`src/rtl/gpu2d_pkg.sv`:
```
// gpu2d_pkg
// Shared definitions for the 2D GPU command path (cmd_loader, cbram, renderer).
// Contents:
//   CB_ADDR_W          - command-buffer RAM address width
//   SYNC_BYTE_DEFAULT  - default frame start marker
//   cmd_loader_state_t - frame-level FSM states of cmd_loader
//   uart_rx_state_t    - bit-level states of the UART receiver
package gpu2d_pkg;

  localparam int CB_ADDR_W = 10;
  localparam logic [7:0] SYNC_BYTE_DEFAULT = 8'hA5;

  typedef enum logic [2:0] {
    IDLE,
    LEN_LO,
    LEN_HI,
    PAYLOAD,
    CHECK
  } cmd_loader_state_t;

  typedef enum logic [1:0] {
    RX_IDLE,
    RX_START,
    RX_DATA,
    RX_STOP
  } uart_rx_state_t;

endpackage

```
`src/rtl/uart_rx.sv`:
```
// uart_rx
// 8N1 UART receiver running in the renderer clock domain.
// Ports:
//   clk        - clock, rising edge
//   rst        - asynchronous active-high reset
//   rx         - serial input, idle high, asynchronous to clk
//   rx_byte    - last received byte, valid when byte_valid pulses
//   byte_valid - one-cycle pulse: byte received with a good stop bit
//   byte_ferr  - one-cycle pulse: byte received with a low stop bit
module uart_rx
  import gpu2d_pkg::*;
#(
  parameter int CLKS_PER_BIT = 434
) (
  input  logic       clk,
  input  logic       rst,
  input  logic       rx,
  output logic [7:0] rx_byte,
  output logic       byte_valid,
  output logic       byte_ferr
);

  localparam int CNT_W = $clog2(CLKS_PER_BIT);
  localparam logic [CNT_W-1:0] HALF_LAST = CNT_W'(CLKS_PER_BIT / 2 - 1);
  localparam logic [CNT_W-1:0] FULL_LAST = CNT_W'(CLKS_PER_BIT - 1);

  logic [1:0]     sync;
  logic           rx_s;
  logic           rx_prev;
  uart_rx_state_t state, state_n;
  logic [CNT_W-1:0] cnt, cnt_n;
  logic [2:0]     bit_idx, bit_idx_n;
  logic [7:0]     shreg, shreg_n;
  logic           valid_n, ferr_n;

  assign rx_s    = sync[1];
  assign rx_byte = shreg;

  // Two-flop synchronizer for the asynchronous line, plus one more flop so
  // a start bit is recognised only on a genuine high-to-low transition and
  // a line stuck low after a framing error does not retrigger reception.
  always_ff @(posedge clk or posedge rst) begin
    if (rst) begin
      sync    <= 2'b11;
      rx_prev <= 1'b1;
    end else begin
      sync    <= {sync[0], rx};
      rx_prev <= rx_s;
    end
  end

  // Receiver state, bit timer, shift register and the registered strobes.
  // The strobes are registered, so they appear one cycle after the stop-bit
  // centre.
  always_ff @(posedge clk or posedge rst) begin
    if (rst) begin
      state      <= RX_IDLE;
      cnt        <= '0;
      bit_idx    <= '0;
      shreg      <= '0;
      byte_valid <= 1'b0;
      byte_ferr  <= 1'b0;
    end else begin
      state      <= state_n;
      cnt        <= cnt_n;
      bit_idx    <= bit_idx_n;
      shreg      <= shreg_n;
      byte_valid <= valid_n;
      byte_ferr  <= ferr_n;
    end
  end

  // Bit sequencing: wait half a bit to reach the start-bit centre, then one
  // full bit per data bit (LSB first), then one more for the stop bit.
  always_comb begin
    state_n   = state;
    cnt_n     = cnt + 1'b1;
    bit_idx_n = bit_idx;
    shreg_n   = shreg;
    valid_n   = 1'b0;
    ferr_n    = 1'b0;
    case (state)
      RX_IDLE: begin
        cnt_n = '0;
        if (rx_prev && !rx_s) state_n = RX_START;
      end
      RX_START: begin
        if (cnt == HALF_LAST) begin
          cnt_n     = '0;
          bit_idx_n = '0;
          state_n   = rx_s ? RX_IDLE : RX_DATA;
        end
      end
      RX_DATA: begin
        if (cnt == FULL_LAST) begin
          cnt_n     = '0;
          shreg_n   = {rx_s, shreg[7:1]};
          bit_idx_n = bit_idx + 3'd1;
          if (bit_idx == 3'd7) state_n = RX_STOP;
        end
      end
      RX_STOP: begin
        if (cnt == FULL_LAST) begin
          cnt_n   = '0;
          valid_n = rx_s;
          ferr_n  = !rx_s;
          state_n = RX_IDLE;
        end
      end
      default: state_n = RX_IDLE;
    endcase
  end

endmodule

```
`src/rtl/cmd_loader.sv`:
```
// cmd_loader
// Receives framed command-buffer images over UART and writes the payload
// sequentially into port B of cbram, starting at address 0.
// Frame: SYNC_BYTE, LEN_LO, LEN_HI, LEN payload bytes, XOR of payload.
// Optional build macro: CMD_LOADER_TIMEOUT_EN aborts a frame that stalls
// for 20*CLKS_PER_BIT*10 cycles without a received byte.
// Ports:
//   clk, rst    - clock (rising edge), asynchronous active-high reset
//   rx          - UART serial input
//   cb_we       - cbram port-B write enable (one cycle per payload byte)
//   cb_addr     - cbram port-B address (held when cb_we=0)
//   cb_d        - cbram port-B write data (held when cb_we=0)
//   busy        - high while a frame is in progress
//   frame_done  - one-cycle pulse: frame accepted, checksum good
//   frame_err   - one-cycle pulse: frame aborted
//   frame_count - number of accepted frames, wrapping
module cmd_loader
  import gpu2d_pkg::*;
#(
  parameter int         CLKS_PER_BIT = 434,
  parameter int         ADDR_W       = CB_ADDR_W,
  parameter logic [7:0] SYNC_BYTE    = SYNC_BYTE_DEFAULT
) (
  input  logic              clk,
  input  logic              rst,
  input  logic              rx,
  output logic              cb_we,
  output logic [ADDR_W-1:0] cb_addr,
  output logic [7:0]        cb_d,
  output logic              busy,
  output logic              frame_done,
  output logic              frame_err,
  output logic [15:0]       frame_count
);

  localparam int unsigned MAX_LEN = 2 ** ADDR_W;

  logic [7:0]  rx_byte;
  logic        byte_valid, byte_ferr;
  logic        timeout;

  cmd_loader_state_t state, state_n;
  logic [7:0]        len_lo, len_lo_n;
  logic [15:0]       len_q, len_q_n;
  logic [15:0]       len_full;
  logic [ADDR_W-1:0] addr, addr_n;
  logic [7:0]        xor_acc, xor_acc_n;
  logic [16:0]       wr_num;
  logic              cb_we_n, done_n, err_n;
  logic [ADDR_W-1:0] cb_addr_n;
  logic [7:0]        cb_d_n;
  logic [15:0]       frame_count_n;

  uart_rx #(.CLKS_PER_BIT(CLKS_PER_BIT)) u_rx (
    .clk        (clk),
    .rst        (rst),
    .rx         (rx),
    .rx_byte    (rx_byte),
    .byte_valid (byte_valid),
    .byte_ferr  (byte_ferr)
  );

  assign busy     = (state != IDLE);
  assign len_full = {rx_byte, len_lo};
  assign wr_num   = 17'(addr) + 17'd1;

`ifdef CMD_LOADER_TIMEOUT_EN
  localparam logic [23:0] TIMEOUT_CYCLES = 24'(20 * CLKS_PER_BIT * 10);
  logic [23:0] idle_cnt;

  // Idle counter measures the gap since the last received byte while a
  // frame is open; any byte event (good or bad) restarts it.
  always_ff @(posedge clk or posedge rst) begin
    if (rst) begin
      idle_cnt <= '0;
    end else if (!busy || byte_valid || byte_ferr) begin
      idle_cnt <= '0;
    end else begin
      idle_cnt <= idle_cnt + 24'd1;
    end
  end

  assign timeout = busy && (idle_cnt == TIMEOUT_CYCLES - 24'd1);
`else
  assign timeout = 1'b0;
`endif

  // Frame state and all output registers. Outputs are registered so the
  // write for a payload byte lands in the cycle after its byte_valid.
  always_ff @(posedge clk or posedge rst) begin
    if (rst) begin
      state       <= IDLE;
      len_lo      <= '0;
      len_q       <= '0;
      addr        <= '0;
      xor_acc     <= '0;
      cb_we       <= 1'b0;
      cb_addr     <= '0;
      cb_d        <= '0;
      frame_done  <= 1'b0;
      frame_err   <= 1'b0;
      frame_count <= '0;
    end else begin
      state       <= state_n;
      len_lo      <= len_lo_n;
      len_q       <= len_q_n;
      addr        <= addr_n;
      xor_acc     <= xor_acc_n;
      cb_we       <= cb_we_n;
      cb_addr     <= cb_addr_n;
      cb_d        <= cb_d_n;
      frame_done  <= done_n;
      frame_err   <= err_n;
      frame_count <= frame_count_n;
    end
  end

  // Frame parser. A framing error aborts any open frame; a good byte
  // advances the frame; a stall timeout (if built in) aborts only when no
  // byte arrived that cycle. Nothing in IDLE ever raises a pulse.
  always_comb begin
    state_n       = state;
    len_lo_n      = len_lo;
    len_q_n       = len_q;
    addr_n        = addr;
    xor_acc_n     = xor_acc;
    cb_we_n       = 1'b0;
    cb_addr_n     = cb_addr;
    cb_d_n        = cb_d;
    done_n        = 1'b0;
    err_n         = 1'b0;
    frame_count_n = frame_count;
    if (byte_ferr) begin
      if (state != IDLE) begin
        err_n   = 1'b1;
        state_n = IDLE;
      end
    end else if (byte_valid) begin
      case (state)
        IDLE: begin
          if (rx_byte == SYNC_BYTE) state_n = LEN_LO;
        end
        LEN_LO: begin
          len_lo_n = rx_byte;
          state_n  = LEN_HI;
        end
        LEN_HI: begin
          if ((len_full == 16'd0) || (32'(len_full) > MAX_LEN)) begin
            err_n   = 1'b1;
            state_n = IDLE;
          end else begin
            len_q_n   = len_full;
            addr_n    = '0;
            xor_acc_n = '0;
            state_n   = PAYLOAD;
          end
        end
        PAYLOAD: begin
          cb_we_n   = 1'b1;
          cb_addr_n = addr;
          cb_d_n    = rx_byte;
          xor_acc_n = xor_acc ^ rx_byte;
          addr_n    = addr + 1'b1;
          if (wr_num == {1'b0, len_q}) state_n = CHECK;
        end
        CHECK: begin
          if (rx_byte == xor_acc) begin
            done_n        = 1'b1;
            frame_count_n = frame_count + 16'd1;
          end else begin
            err_n = 1'b1;
          end
          state_n = IDLE;
        end
        default: state_n = IDLE;
      endcase
    end else if (timeout) begin
      err_n   = 1'b1;
      state_n = IDLE;
    end
  end

endmodule

```
`config.mk`:
```
export PLATFORM = asap7
export DESIGN_NAME = cmd_loader
export DESIGN_NICKNAME = d
export VERILOG_FILES = /design/src/rtl/gpu2d_pkg.sv /design/src/rtl/uart_rx.sv /design/src/rtl/cmd_loader.sv
export SDC_FILE = /design/constraint.sdc
export NUM_CORES = 1
export LEC_CHECK = 0
export BUFFER_PORTS_ARGS = -buffer_cell BUFx2_ASAP7_75t_R
export CAP_MARGIN = 5
export CORE_MARGIN = 1
export CORE_UTILIZATION = 45
export CORNER = WC
export CTS_BUF_LIST = BUFx2_ASAP7_75t_R BUFx4_ASAP7_75t_R BUFx8_ASAP7_75t_R
export DETAILED_ROUTE_END_ITERATION = 10
export PLACE_DENSITY = 0.76
export SKIP_CTS_REPAIR_TIMING = 1
export SLEW_MARGIN = 20
export SYNTH_ARGS = -nofsm -noshare
export SYNTH_HDL_FRONTEND = slang
export SYNTH_SLANG_ARGS = --single-unit
```
`constraint.sdc`:
```
# times in ps, capacitances in fF
create_clock -name clk -period 1020 [get_ports clk]
set_clock_uncertainty 10 [all_clocks]
set_input_delay 102 -clock clk [delete_from_list [all_inputs] [get_ports clk]]
set_output_delay 102 -clock clk [all_outputs]
set_load 3 [all_outputs]
```
Word level (Yosys, flattened, before mapping)
Index checks and enable logic that the tools add are counted.
W data, S select, Z words.
Storage, ports and cells
  register bits after elaboration: 109
  latch bits: 0
  memory bits (writable): 0
  memory bits (read-only): 0
  bits of input ports: 3
  memories kept: 0
Cells by class
  $add $sub $neg: 5
  multiply operators: 0
  div/mod/pow operators: 0
  $lt $le $gt $ge: 1
  equality and inequality tests: 22
  shift-type cells: 0
  muxes and demuxes: 41
  bitwise operators: 3
  reduce and logical (&&, ||, !) cells: 20
Operators by type and width (count)
  $pmux W9 S3: 1
  $mux W3: 7
  $pmux W10 S2: 1
  $mux W9: 2
  $add A16 B1 Y16 const B: 1
  $eq A11 B16 Y1: 1
  $gt A16 B11 Y1 const B: 1
  $logic_not A16 Y1: 1
  $mux W1: 16
  $pmux W8 S2: 1
  $reduce_and A4 Y1: 4
  $mux W2: 7
  $pmux W3 S4: 1
  $add A10 B1 Y11 const B: 1
  $add A10 B1 Y10 const B: 1
  $mux W10: 1
  $ne A2 B1 Y1 const B: 5
  $add A9 B1 Y9 const B: 1
  $eq A9 B8 Y1 const B: 1
  $eq A9 B9 Y1 const B: 1
  $reduce_and A3 Y1: 3
  $eq A8 B8 Y1: 1
  $eq A8 B8 Y1 const B: 1
  $mux W8: 1
  23 further kinds: 31

Depth between registers and ports, before layout
Gate-level depths: netlist of the first run.
  depth after elaboration: 6
  depth in mapped cells: 9
  gate-level depth less buffers: 6

By module
A second synthesis of the first run with hierarchy kept.
Second synthesis, totals
  cell total of the unflattened synthesis: 574
  area total of the unflattened synthesis: 84.899 sq um
By module, submodules not included
  cmd_loader: instances 1, cells each 446, area each 65.625 sq um, seq. area each 31.085 sq um
  uart_rx: instances 1, cells each 128, area each 19.275 sq um, seq. area each 10.235 sq um

Least setup slack after synthesis of the first run
OpenSTA, ideal clock, no wires.
  path type: flip-flop to flip-flop
  from: register addr[4]
  to: register state[0]
  arrival: 540.6 ps
  setup slack: 457.5 ps
  stages on the path, launching flop included: 9
  path buffers: 2
  clock period less this slack: 562.5 ps
  cell sequence: DFFASRHQNx1 > BUFx6f > OR5x1 > BUFx6f > OR5x1 > XNOR2x1 > OR5x1 > OA211x2 > AO21x2
On the way
  word-level cells in the longest chain between the ends: 4
Ends and longest elaborated chain
  from (decl): line cmd_loader.sv:46  | logic [ADDR_W-1:0] addr, addr_n;
  from (signal assigned): line cmd_loader.sv:107  | addr <= addr_n;
  $add A10 B1 Y11: line cmd_loader.sv:65  | assign wr_num = 17'(addr) + 17'd1;
  $eq A11 B16 Y1: line cmd_loader.sv:164  | if (wr_num == {1'b0, len_q}) state_n = CHECK;
  $ne A3 B2 Y1 (no line)
  $reduce_and A4 Y1 (no line)
  to (signal assigned): line cmd_loader.sv:104  | state <= state_n;
  to (decl): line cmd_loader.sv:42  | cmd_loader_state_t state, state_n;
Every way passes these cells.
A chain may end at the register's enable or synchronous reset.

Worst setup path in the final report of the first run
  from: register addr[1]
  to: register state[0]
Same word-level chain as after synthesis.

==> results.toml, run 1 <==
[job]
cap_violations = 0

[finish]
fill_cells = 881
regArea_um2 = 41.3
drive_above_1_share_pct = 29.7
num_antenna_cells = 0
utilization_pct = 51.5
layout.nets = 677
final_cell_mix = "DFFASRHQNx1 (109), TIEHIx1 (109), INVx1 (65), BUFx2 (44), NAND2x1 (40)"
multiInputGateArea_um2 = 36.5
final_cells = 777
synthToLayoutAreaGrowth_pct = 12.9

[route]
vias = 5247
wl_um = 1420
via_per_inst = 6.75
wl_per_cell_um = 1.82
first_pass_iters = 4
drtAntennaViolNets = 0
drc = 0
dr.first_iter.drc_count = 169

[logic_synthesis]
ys_ff_latch = 109
synthArstFlopShare_pct = 100
synth_top_cell_by_area = "DFFASRHQNx1"
syn_inst = 539
synth-main-ff-cell = "DFFASRHQNx1"
ys_types = 34
ys_warn_count = 1
synth_area_um2 = 83.5
ys_top_cells_by_area = "DFFASRHQNx1 (50%), XNOR2x2 (6.0%), OA21x2 (4.4%)"
yosysSeqAreaShare_pct = 49.5
avgSynthCellArea_um2 = 0.155
synth_top_area_share_pct = 49.5

[timing]
fmax_mhz = 1640
rsz0062_at_grt = "no"
slew_headroom_pct = 34.5
maxSlewViolCount = 0
finalSetupTns_ps = 0
timing.final.setup_violations = 0
finalCritPeriodShare_pct = 59.9
worst_slew_pin_slew_ps = 210
finalHoldViolCount = 0
min_period_ps = 611

[clocking]
clock_latency_ps = 97
numCtsBuffers = 9
clk_pin_slew_ps = 44
cts_root_buf = "BUFx4"
htreeDepth = 3
clockBufferDepth = 2
cts.sinks = 109
cts_tree = "built"

[floorplan]
die-area_um2 = 244
pin_count = 41
die_height_um = 15.6
row_count = 50
initial_utilization_pct = 45.6
die_w_um = 15.6
core_um2 = 183

[pwr]
internal_power_mw = 0.0893
p_sw_share_pct = 32.8
ir_drop_uv = 614
leakage_nw = 1070
seqPwrFrac_pct = 49.2
p_clk_share_pct = 36.3
power.density_nw_per_um2 = 1430
switching_power_mw = 0.0440
p_comb_share_pct = 14.5

[grt]
grt_use_total_pct = 7.22
grt_pass1_wl_um = 2340
grt_max_degree = 52
grt_pass1_vias = 4798
overflow = 0

[worst_setup_path]
criticalPathCategory = "reg -> reg"
worstPathRequired_ps = 1103
start_kind = "register"
cp_max_fo = 9
arrival_ps = 695
end_kind = "register"
reg2regPathDepth = 6

[placement]
port_buffers = 40
dp_cells = 758
gp_congestion = 0.540
hpwlAfterDp_um = 1070

[status]
status = "finished clean"

[min_path]
min_path_type = "in -> reg"
hold_depth = 2
[cells in the mapped netlist (2+ instances only)]
| cell | count |
|---|---|
| AO21x1 | 13 |
| OR2x2 | 8 |
| DFFASRHQNx1 | 109 |
| XOR2x2 | 7 |
| OR5x1 | 8 |
| AND4x1 | 9 |
| NAND2x1 | 40 |
| AOI21x1 | 22 |
| XNOR2x2 | 31 |
| OA211x2 | 2 |
| BUFx6f | 2 |
| OA21x2 | 36 |
| OA31x2 | 12 |
| AND3x1 | 15 |
| NOR3x1 | 2 |
| NOR2x1 | 15 |
| OR3x1 | 20 |
| AND2x2 | 37 |
| NAND3x1 | 2 |
| AO221x1 | 4 |
| OAI21x1 | 18 |
| BUFx2 | 30 |
| OR4x1 | 16 |
| BUFx4f | 2 |
| AO32x1 | 4 |
| INVx1 | 67 |
[cells by family (layout without fill, tap and decap cells)]
kind of cell | after synthesis | after routing | synth area share (%)
AO/OA/AOI/OAI | 116 | 116 | 16.9
XOR/XNOR | 39 | 39 | 7.51
buffers and inverters | 101 | 131 | 6.76
flip-flops | 109 | 109 | 49.5
other | 1 | 109 | 0.0524
AND/OR/NAND/NOR | 173 | 173 | 19.2
[metal layers]
layer | wire length [µm] | track usage [%] | up-vias
M3 | 747 | 15.1 | 288
M4 | 113 | 1.84 | 27
M5 | 29 | 1.64 | 0
M7 | 0 | 0 | -
M6 | 0 | 0 | 0
M1 | - | - | 1945
M2 | 526 | 16.6 | 2987
[metrics by stage]
stage | hold slack [ps] | worst slack, ps | cell area [µm²] | total power [mW]
floorplan | 57.2 | 239 | 88.2 | 0.0844
global placement | 58.7 | 401 | 91.5 | 0.0858
detailed placement | 59.1 | 384 | 92.2 | 0.0872
CTS | -15.1 | 384 | 93.7 | 0.135
global route | 5.36 | 398 | 94.3 | 0.140
finish | 14.0 | 409 | 94.3 | 0.134
[worst max-delay path: stages (launching register included)]
cell and delay (ps):
DFFASRHQNx1 149, OR5x1 120, OR5x1 102, XNOR2x1 39, OR5x1 89, OA211x2 58
AO21x2 39
[final timing paths]
| path | slack (ps) | from | end |
|---|---|---|---|
| worst max-delay path | 409 | addr[1] | state[0] |
| worst min-delay path | 14 | rx | u_rx.sync[0] |
| worst max register to register | 409 | addr[1] | state[0] |
| worst min register to register | 55 | u_rx.sync[0] | u_rx.sync[1] |
| max in group asynchronous | 735 | rst | frame_count[14] |
| min in group asynchronous | 30 | rst | len_lo[4] |
[power groups by stage]
stage	Clock, mW	Combinational (mW)	Sequential [mW]
after floorplan	0	0.0170	0.0674
after global placement	0	0.0180	0.0678
after CTS	0.0496	0.0192	0.0662
after global routing	0.0529	0.0207	0.0665
after detailed placement	0	0.0192	0.0680
final	0.0488	0.0195	0.0662
[final cells by class]
| cell class | instances | share of cell area, % |
|---|---|---|
| Timing Repair Buffer | 50 | 4.58 |
| Clock inverter | 1 | 0.0928 |
| Tie cell | 109 | 5.06 |
| Tap cell | 100 | 3.09 |
| Sequential cell | 109 | 43.8 |
| Clock buffer | 13 | 1.50 |
| Multi-Input combinational cell | 328 | 38.7 |
| Inverter | 67 | 3.17 |
[registers in the layout, summed over array words and instances (netlist names), 8 cells and up]
| register | count |
|---|---|
| frame_count | 16 |
| len_q | 16 |
| addr | 10 |
| cb_addr | 10 |
| u_rx.cnt | 9 |
| cb_d | 8 |
| len_lo | 8 |
| u_rx.rx_byte | 8 |
| xor_acc | 8 |
(Power assumes the default switching activity.)
==> inputs of run 2 (changes only) <==
--- a/config.mk
+++ b/config.mk
@@ -12,7 +12,7 @@
 export CORNER = WC
 export CTS_BUF_LIST = BUFx2_ASAP7_75t_R BUFx4_ASAP7_75t_R BUFx8_ASAP7_75t_R
 export DETAILED_ROUTE_END_ITERATION = 10
-export PLACE_DENSITY = 0.76
+export PLACE_DENSITY = 0.79
 export SKIP_CTS_REPAIR_TIMING = 1
 export SLEW_MARGIN = 20
 export SYNTH_ARGS = -nofsm -noshare
==> constraint.sdc (replaced) <==
# times in ps, capacitances in fF
create_clock -name clk -period 520 [get_ports clk]
set_clock_uncertainty 10 [all_clocks]
set_input_delay 52 -clock clk [delete_from_list [all_inputs] [get_ports clk]]
set_output_delay 52 -clock clk [all_outputs]
set_load 3 [all_outputs]
==> run 2 against run 1 <==
Against the previous run:
- sequential power rose by 95%
- global-route usage rose by 0.42 points
- core utilization is 1.7 points higher
- largest power group unchanged
- worst setup slack lost 400 ps
- sequential cell count unchanged
- cell count up 6.3%
- sequential share of layout area decreased by 1.4 points
==> results.toml, run 2 (synthesis gave the netlist of run 1 again) <==
[finish]
num_antenna_cells = 0
drive_above_1_share_pct = 34.7
multiInputGateArea_um2 = 36.5
fill_cells = 887
final_cell_mix = "DFFASRHQNx1 (109), TIEHIx1 (109), BUFx2 (95), INVx1 (64), NAND2x1 (40)"
regArea_um2 = 41.3
stdcell_area_um2 = 97.4
layout.nets = 724
largestRegisters = "frame_count: 16 flops, len_q: 16 flops"
synthToLayoutAreaGrowth_pct = 16.6

[timing]
finalSetupTns_ps = 0
finalCritPeriodShare_pct = 98.5
fmax_mhz = 1950
min_period_ps = 512
finalWorstSetupSlack_ps = 8.02
timing.final.setup_violations = 0
finalHoldViolCount = 0
maxSlewViolCount = 0
rsz0062_at_grt = "no"
worst_slew_pin_slew_ps = 225
slew_headroom_pct = 29.6

[route]
drtAntennaViolNets = 0
drc = 0
first_pass_iters = 4
wl_um = 1480
dr.first_iter.drc_count = 153
wl_m3_um = 799
m2Wirelength_um = 532
vias = 5413
m4_length_um = 117
via_per_inst = 6.55
wl_per_cell_um = 1.80

[clocking]
numCtsBuffers = 9
clk_pin_slew_ps = 44
clock_latency_ps = 101
cts_tree = "built"
cts_root_buf = "BUFx4"
clockBufferDepth = 2
cts.sinks = 109
htreeDepth = 3

[placement]
post-place-ws_ps = 13.3
hpwlAfterDp_um = 1150
gp_congestion = 0.562
port_buffers = 40
placed_area_um2 = 95.4

[min_path]
min_path_type = "in -> async"

[floorplan]
pin_count = 41
die_w_um = 15.6
die-area_um2 = 244
die_height_um = 15.6
row_count = 50
initial_utilization_pct = 45.6
core_um2 = 183

[worst_setup_path]
criticalPathCategory = "reg -> reg"
arrival_ps = 597
cp_max_fo = 6
end_kind = "register"
start_kind = "register"
worstPathRequired_ps = 605

[pwr]
switching_power_mw = 0.0914
p_clk_share_pct = 36.2
p_total_mw = 0.261
internal_power_mw = 0.168
leakage_nw = 1120
ir_drop_uv = 1000
power.density_nw_per_um2 = 2680
p_comb_share_pct = 14.5
seqPwrFrac_pct = 49.3
p_sw_share_pct = 35.1

[grt]
grt_use_total_pct = 7.63
overflow = 0
grt_max_degree = 57
grt_pass1_wl_um = 2430
grt_pass1_vias = 5027

[job]
cap_violations = 0

[status]
status = "finished clean"
-- run 2: changes by cell type in the layout (fill, tap and decap cells not counted), sizes merged --
cell     change
BUF         +45
INV          +3
CKINVDC      +1
-- run 2: worst max-delay path, cell delays in order, from the launching register on --
cell and delay, ps:
DFFASRHQNx1 113, BUFx3 50, OR3x1 57, XNOR2x2 45, AO221x1 45, OR5x1 93
OA211x2 57, AO21x2 39
-- run 2: power groups by stage --
stage	Sequential (mW)	Clock, mW	Combinational, mW
global placement	0.132	0	0.0361
floorplan	0.132	0	0.0327
global route	0.129	0.102	0.0400
finish	0.129	0.0943	0.0378
CTS	0.129	0.0955	0.0371
detailed placement	0.133	0	0.0369
-- run 2: final timing paths --
check | from | endpoint | slack, ps | cells after the start
worst max-delay path | addr[1] | state[0] | 8 | 7
worst min-delay path | rst | len_q[15] | 5 | 3
worst max register to register | addr[1] | state[0] | 8 | 7
worst min register to register | u_rx.sync[0] | u_rx.sync[1] | 57 | 1
max in group asynchronous | rst | len_q[9] | 324 | 4
min in group clk | rx | u_rx.sync[0] | 13 | 4
-- run 2: metal layers --
metal	track usage [%]	vias up	share of wire, %
M4	1.56	34	7.9
M1	-	2041	-
M2	17.3	3046	36
M5	2.28	0	2.3
M6	0	0	0
M7	0	-	0
M3	16.1	292	54
-- run 2: layout make-up --
type / instances / area share (%)
Clock buffer: 11 / 1.09
Clock inverter: 5 / 0.644
Inverter: 67 / 3.08
Multi-Input combinational cell: 328 / 37.5
Sequential cell: 109 / 42.4
Tap cell: 100 / 2.99
Tie cell: 109 / 4.90
Timing Repair Buffer: 97 / 7.38
-- run 2: metrics by stage --
step           hold WS [ps]  utilization [%]  instances
3_3_place_gp           49.5             52.1        806
3_5_place_dp           48.9             52.1        806
4_1_cts               -69.0             53.1        822
5_1_grt                3.53             53.2        826
2_1_floorplan          23.1                -        647
6_report               4.78             53.2        826
==> inputs of run 3 (changes only) <==
--- a/config.mk
+++ b/config.mk
@@ -5,6 +5,7 @@
 export SDC_FILE = /design/constraint.sdc
 export NUM_CORES = 1
 export LEC_CHECK = 0
+export ABC_CLOCK_PERIOD_IN_PS = 520
 export BUFFER_PORTS_ARGS = -buffer_cell BUFx2_ASAP7_75t_R
 export CAP_MARGIN = 5
 export CORE_MARGIN = 1
@@ -13,6 +14,7 @@
 export CTS_BUF_LIST = BUFx2_ASAP7_75t_R BUFx4_ASAP7_75t_R BUFx8_ASAP7_75t_R
 export DETAILED_ROUTE_END_ITERATION = 10
 export PLACE_DENSITY = 0.79
+export SETUP_SLACK_MARGIN = 30.0
 export SKIP_CTS_REPAIR_TIMING = 1
 export SLEW_MARGIN = 20
 export SYNTH_ARGS = -nofsm -noshare
==> run 3 against run 2 <==
Against the previous run:
- power is 2.6% higher
- final area up 1.6%
- global-route usage down 0.18 points
- critical path type unchanged
- critical endpoint unchanged
- largest cell class unchanged
==> results.toml, run 3 (synthesis gave the netlist of run 1 again) <==
[floorplan]
die-area_um2 = 244
core_um2 = 183
row_count = 50
pin_count = 41
initial_utilization_pct = 45.6
die_height_um = 15.6
die_w_um = 15.6

[worst_setup_path]
start_kind = "register"
crit_chain = "OR5x1 > OR3x1 > XNOR2x2 > OR5x1 > OA211x2 > AO21x2"
critPathTopFamily = "simple AND/OR/NAND/NOR gates"
worstPathRequired_ps = 606
end_kind = "register"
arrival_ps = 605
cpPeakStageDelay_ps = 111
cpMaxStageDelayCell = "DFFASRHQNx1"
criticalPathCategory = "reg -> reg"
cp_num_buf_inv = 0
cp_max_fo = 5
crit_path_frequent_cell = "OR5x1"

[finish]
drive_above_1_share_pct = 36.2
largestRegisters = "frame_count: 16 flops, len_q: 16 flops"
final_cell_mix = "DFFASRHQNx1 (109), TIEHIx1 (109), BUFx2 (102), INVx1 (63), NAND2x1 (39)"
synthToLayoutAreaGrowth_pct = 18.5
num_antenna_cells = 0
layout.nets = 736

[pwr]
seqPwrFrac_pct = 48.0
p_comb_share_pct = 14.9
internal_power_mw = 0.178
ir_drop_uv = 984
switching_power_mw = 0.0886
leakage_nw = 1160
power.density_nw_per_um2 = 2700
p_clk_share_pct = 37.1
p_sw_share_pct = 33.1
p_total_mw = 0.267

[clocking]
cts_tree = "built"
htreeDepth = 3
cts.sinks = 109
clk_pin_slew_ps = 44
clockBufferDepth = 2
cts_root_buf = "BUFx4"
numCtsBuffers = 9
clock_latency_ps = 98

[route]
m4_length_um = 101
wl_per_cell_um = 1.78
wl_m3_um = 809
m2Wirelength_um = 532
via_per_inst = 6.52
drc = 0
drtAntennaViolNets = 0
first_pass_iters = 3
dr.first_iter.drc_count = 171
vias = 5466
wl_um = 1490

[timing]
rsz0062_at_grt = "yes"
finalSetupTns_ps = 0
finalCritPeriodShare_pct = 99.7
slew_headroom_pct = 51.8
min_period_ps = 518
maxSlewViolCount = 0
finalHoldViolCount = 0
fmax_mhz = 1930
timing.final.setup_violations = 0
worst_slew_pin_slew_ps = 154

[grt]
overflow = 0
grtUsagem3_pct = 16.2
use_m2_pct = 16.1
grt_use_total_pct = 7.46
grt_max_degree = 69
grt_pass1_wl_um = 2400
grt_use_m4_pct = 1.29
grt_pass1_vias = 5135
grt.busiest_layer = "M3"

[placement]
hpwlAfterDp_um = 1110
port_buffers = 40
gp_congestion = 0.583

[job]
cap_violations = 0

[min_path]
min_path_type = "in -> reg"

[status]
status = "finished clean"
==> run 3: cell count changes in the layout (fill, tap and decap cells not counted), sizes merged <==
cell and change:
BUF +14, INV -1, CKINVDC -1
==> run 3: per-stage QoR <==
step	cell area (µm²)	std cells	util [%]	hold slack, ps	setup WS (ps)
6_report	98.9	838	54.1	17.9	1.77
5_1_grt	98.9	838	54.1	10.4	-1.43
4_1_cts	96.9	819	53.0	-63.5	3.90
3_5_place_dp	95.3	803	52.1	49.0	8.76
3_3_place_gp	95.3	803	52.1	49.0	13.8
2_1_floorplan	88.4	647	-	23.1	-24.9
==> run 3: cell type report <==
cell class / count / area [µm²]
well taps: 100 / 2.92
fillers: 839 / 84.1
clock buffers: 13 / 1.41
tie cells: 109 / 4.77
inverters: 67 / 3.02
flip-flops and latches: 109 / 41.3
clock inverters: 3 / 0.233
repair buffers: 109 / 8.66
multi-input cells: 328 / 36.6
==> run 3: power groups by stage <==
stage	Combinational [mW]	Sequential [mW]	Clock (mW)
2_1_floorplan	0.0327	0.132	0
3_3_place_gp	0.0367	0.132	0
3_5_place_dp	0.0377	0.132	0
4_1_cts	0.0379	0.128	0.101
5_1_grt	0.0423	0.129	0.108
6_report	0.0400	0.128	0.0992
==> run 3: layer usage <==
layer	share of wire, %	up-vias
M5	3.2	0
M6	0	0
M7	0	-
M2	36	3078
M4	6.8	44
M1	-	2064
M3	54	280
==> run 3: final timing paths <==
check	slack, ps	start	end	cells past startpoint
max in group asynchronous	319	rst	u_rx.rx_byte[7]	7
max reg2reg	2	addr[3]	state[0]	6
min in group asynchronous	25	rst	u_rx.rx_prev	5
max	2	addr[3]	state[0]	6
min	18	rx	u_rx.sync[0]	4
min reg2reg	59	u_rx.sync[0]	u_rx.sync[1]	1
==> run 3: worst register-to-register path: cells and delay by family (launching register included) <==
family | cells | stage delay (ps)
xor+xnor | 1 | 45
compound gates | 2 | 96
simple gates | 3 | 255
flops | 1 | 111
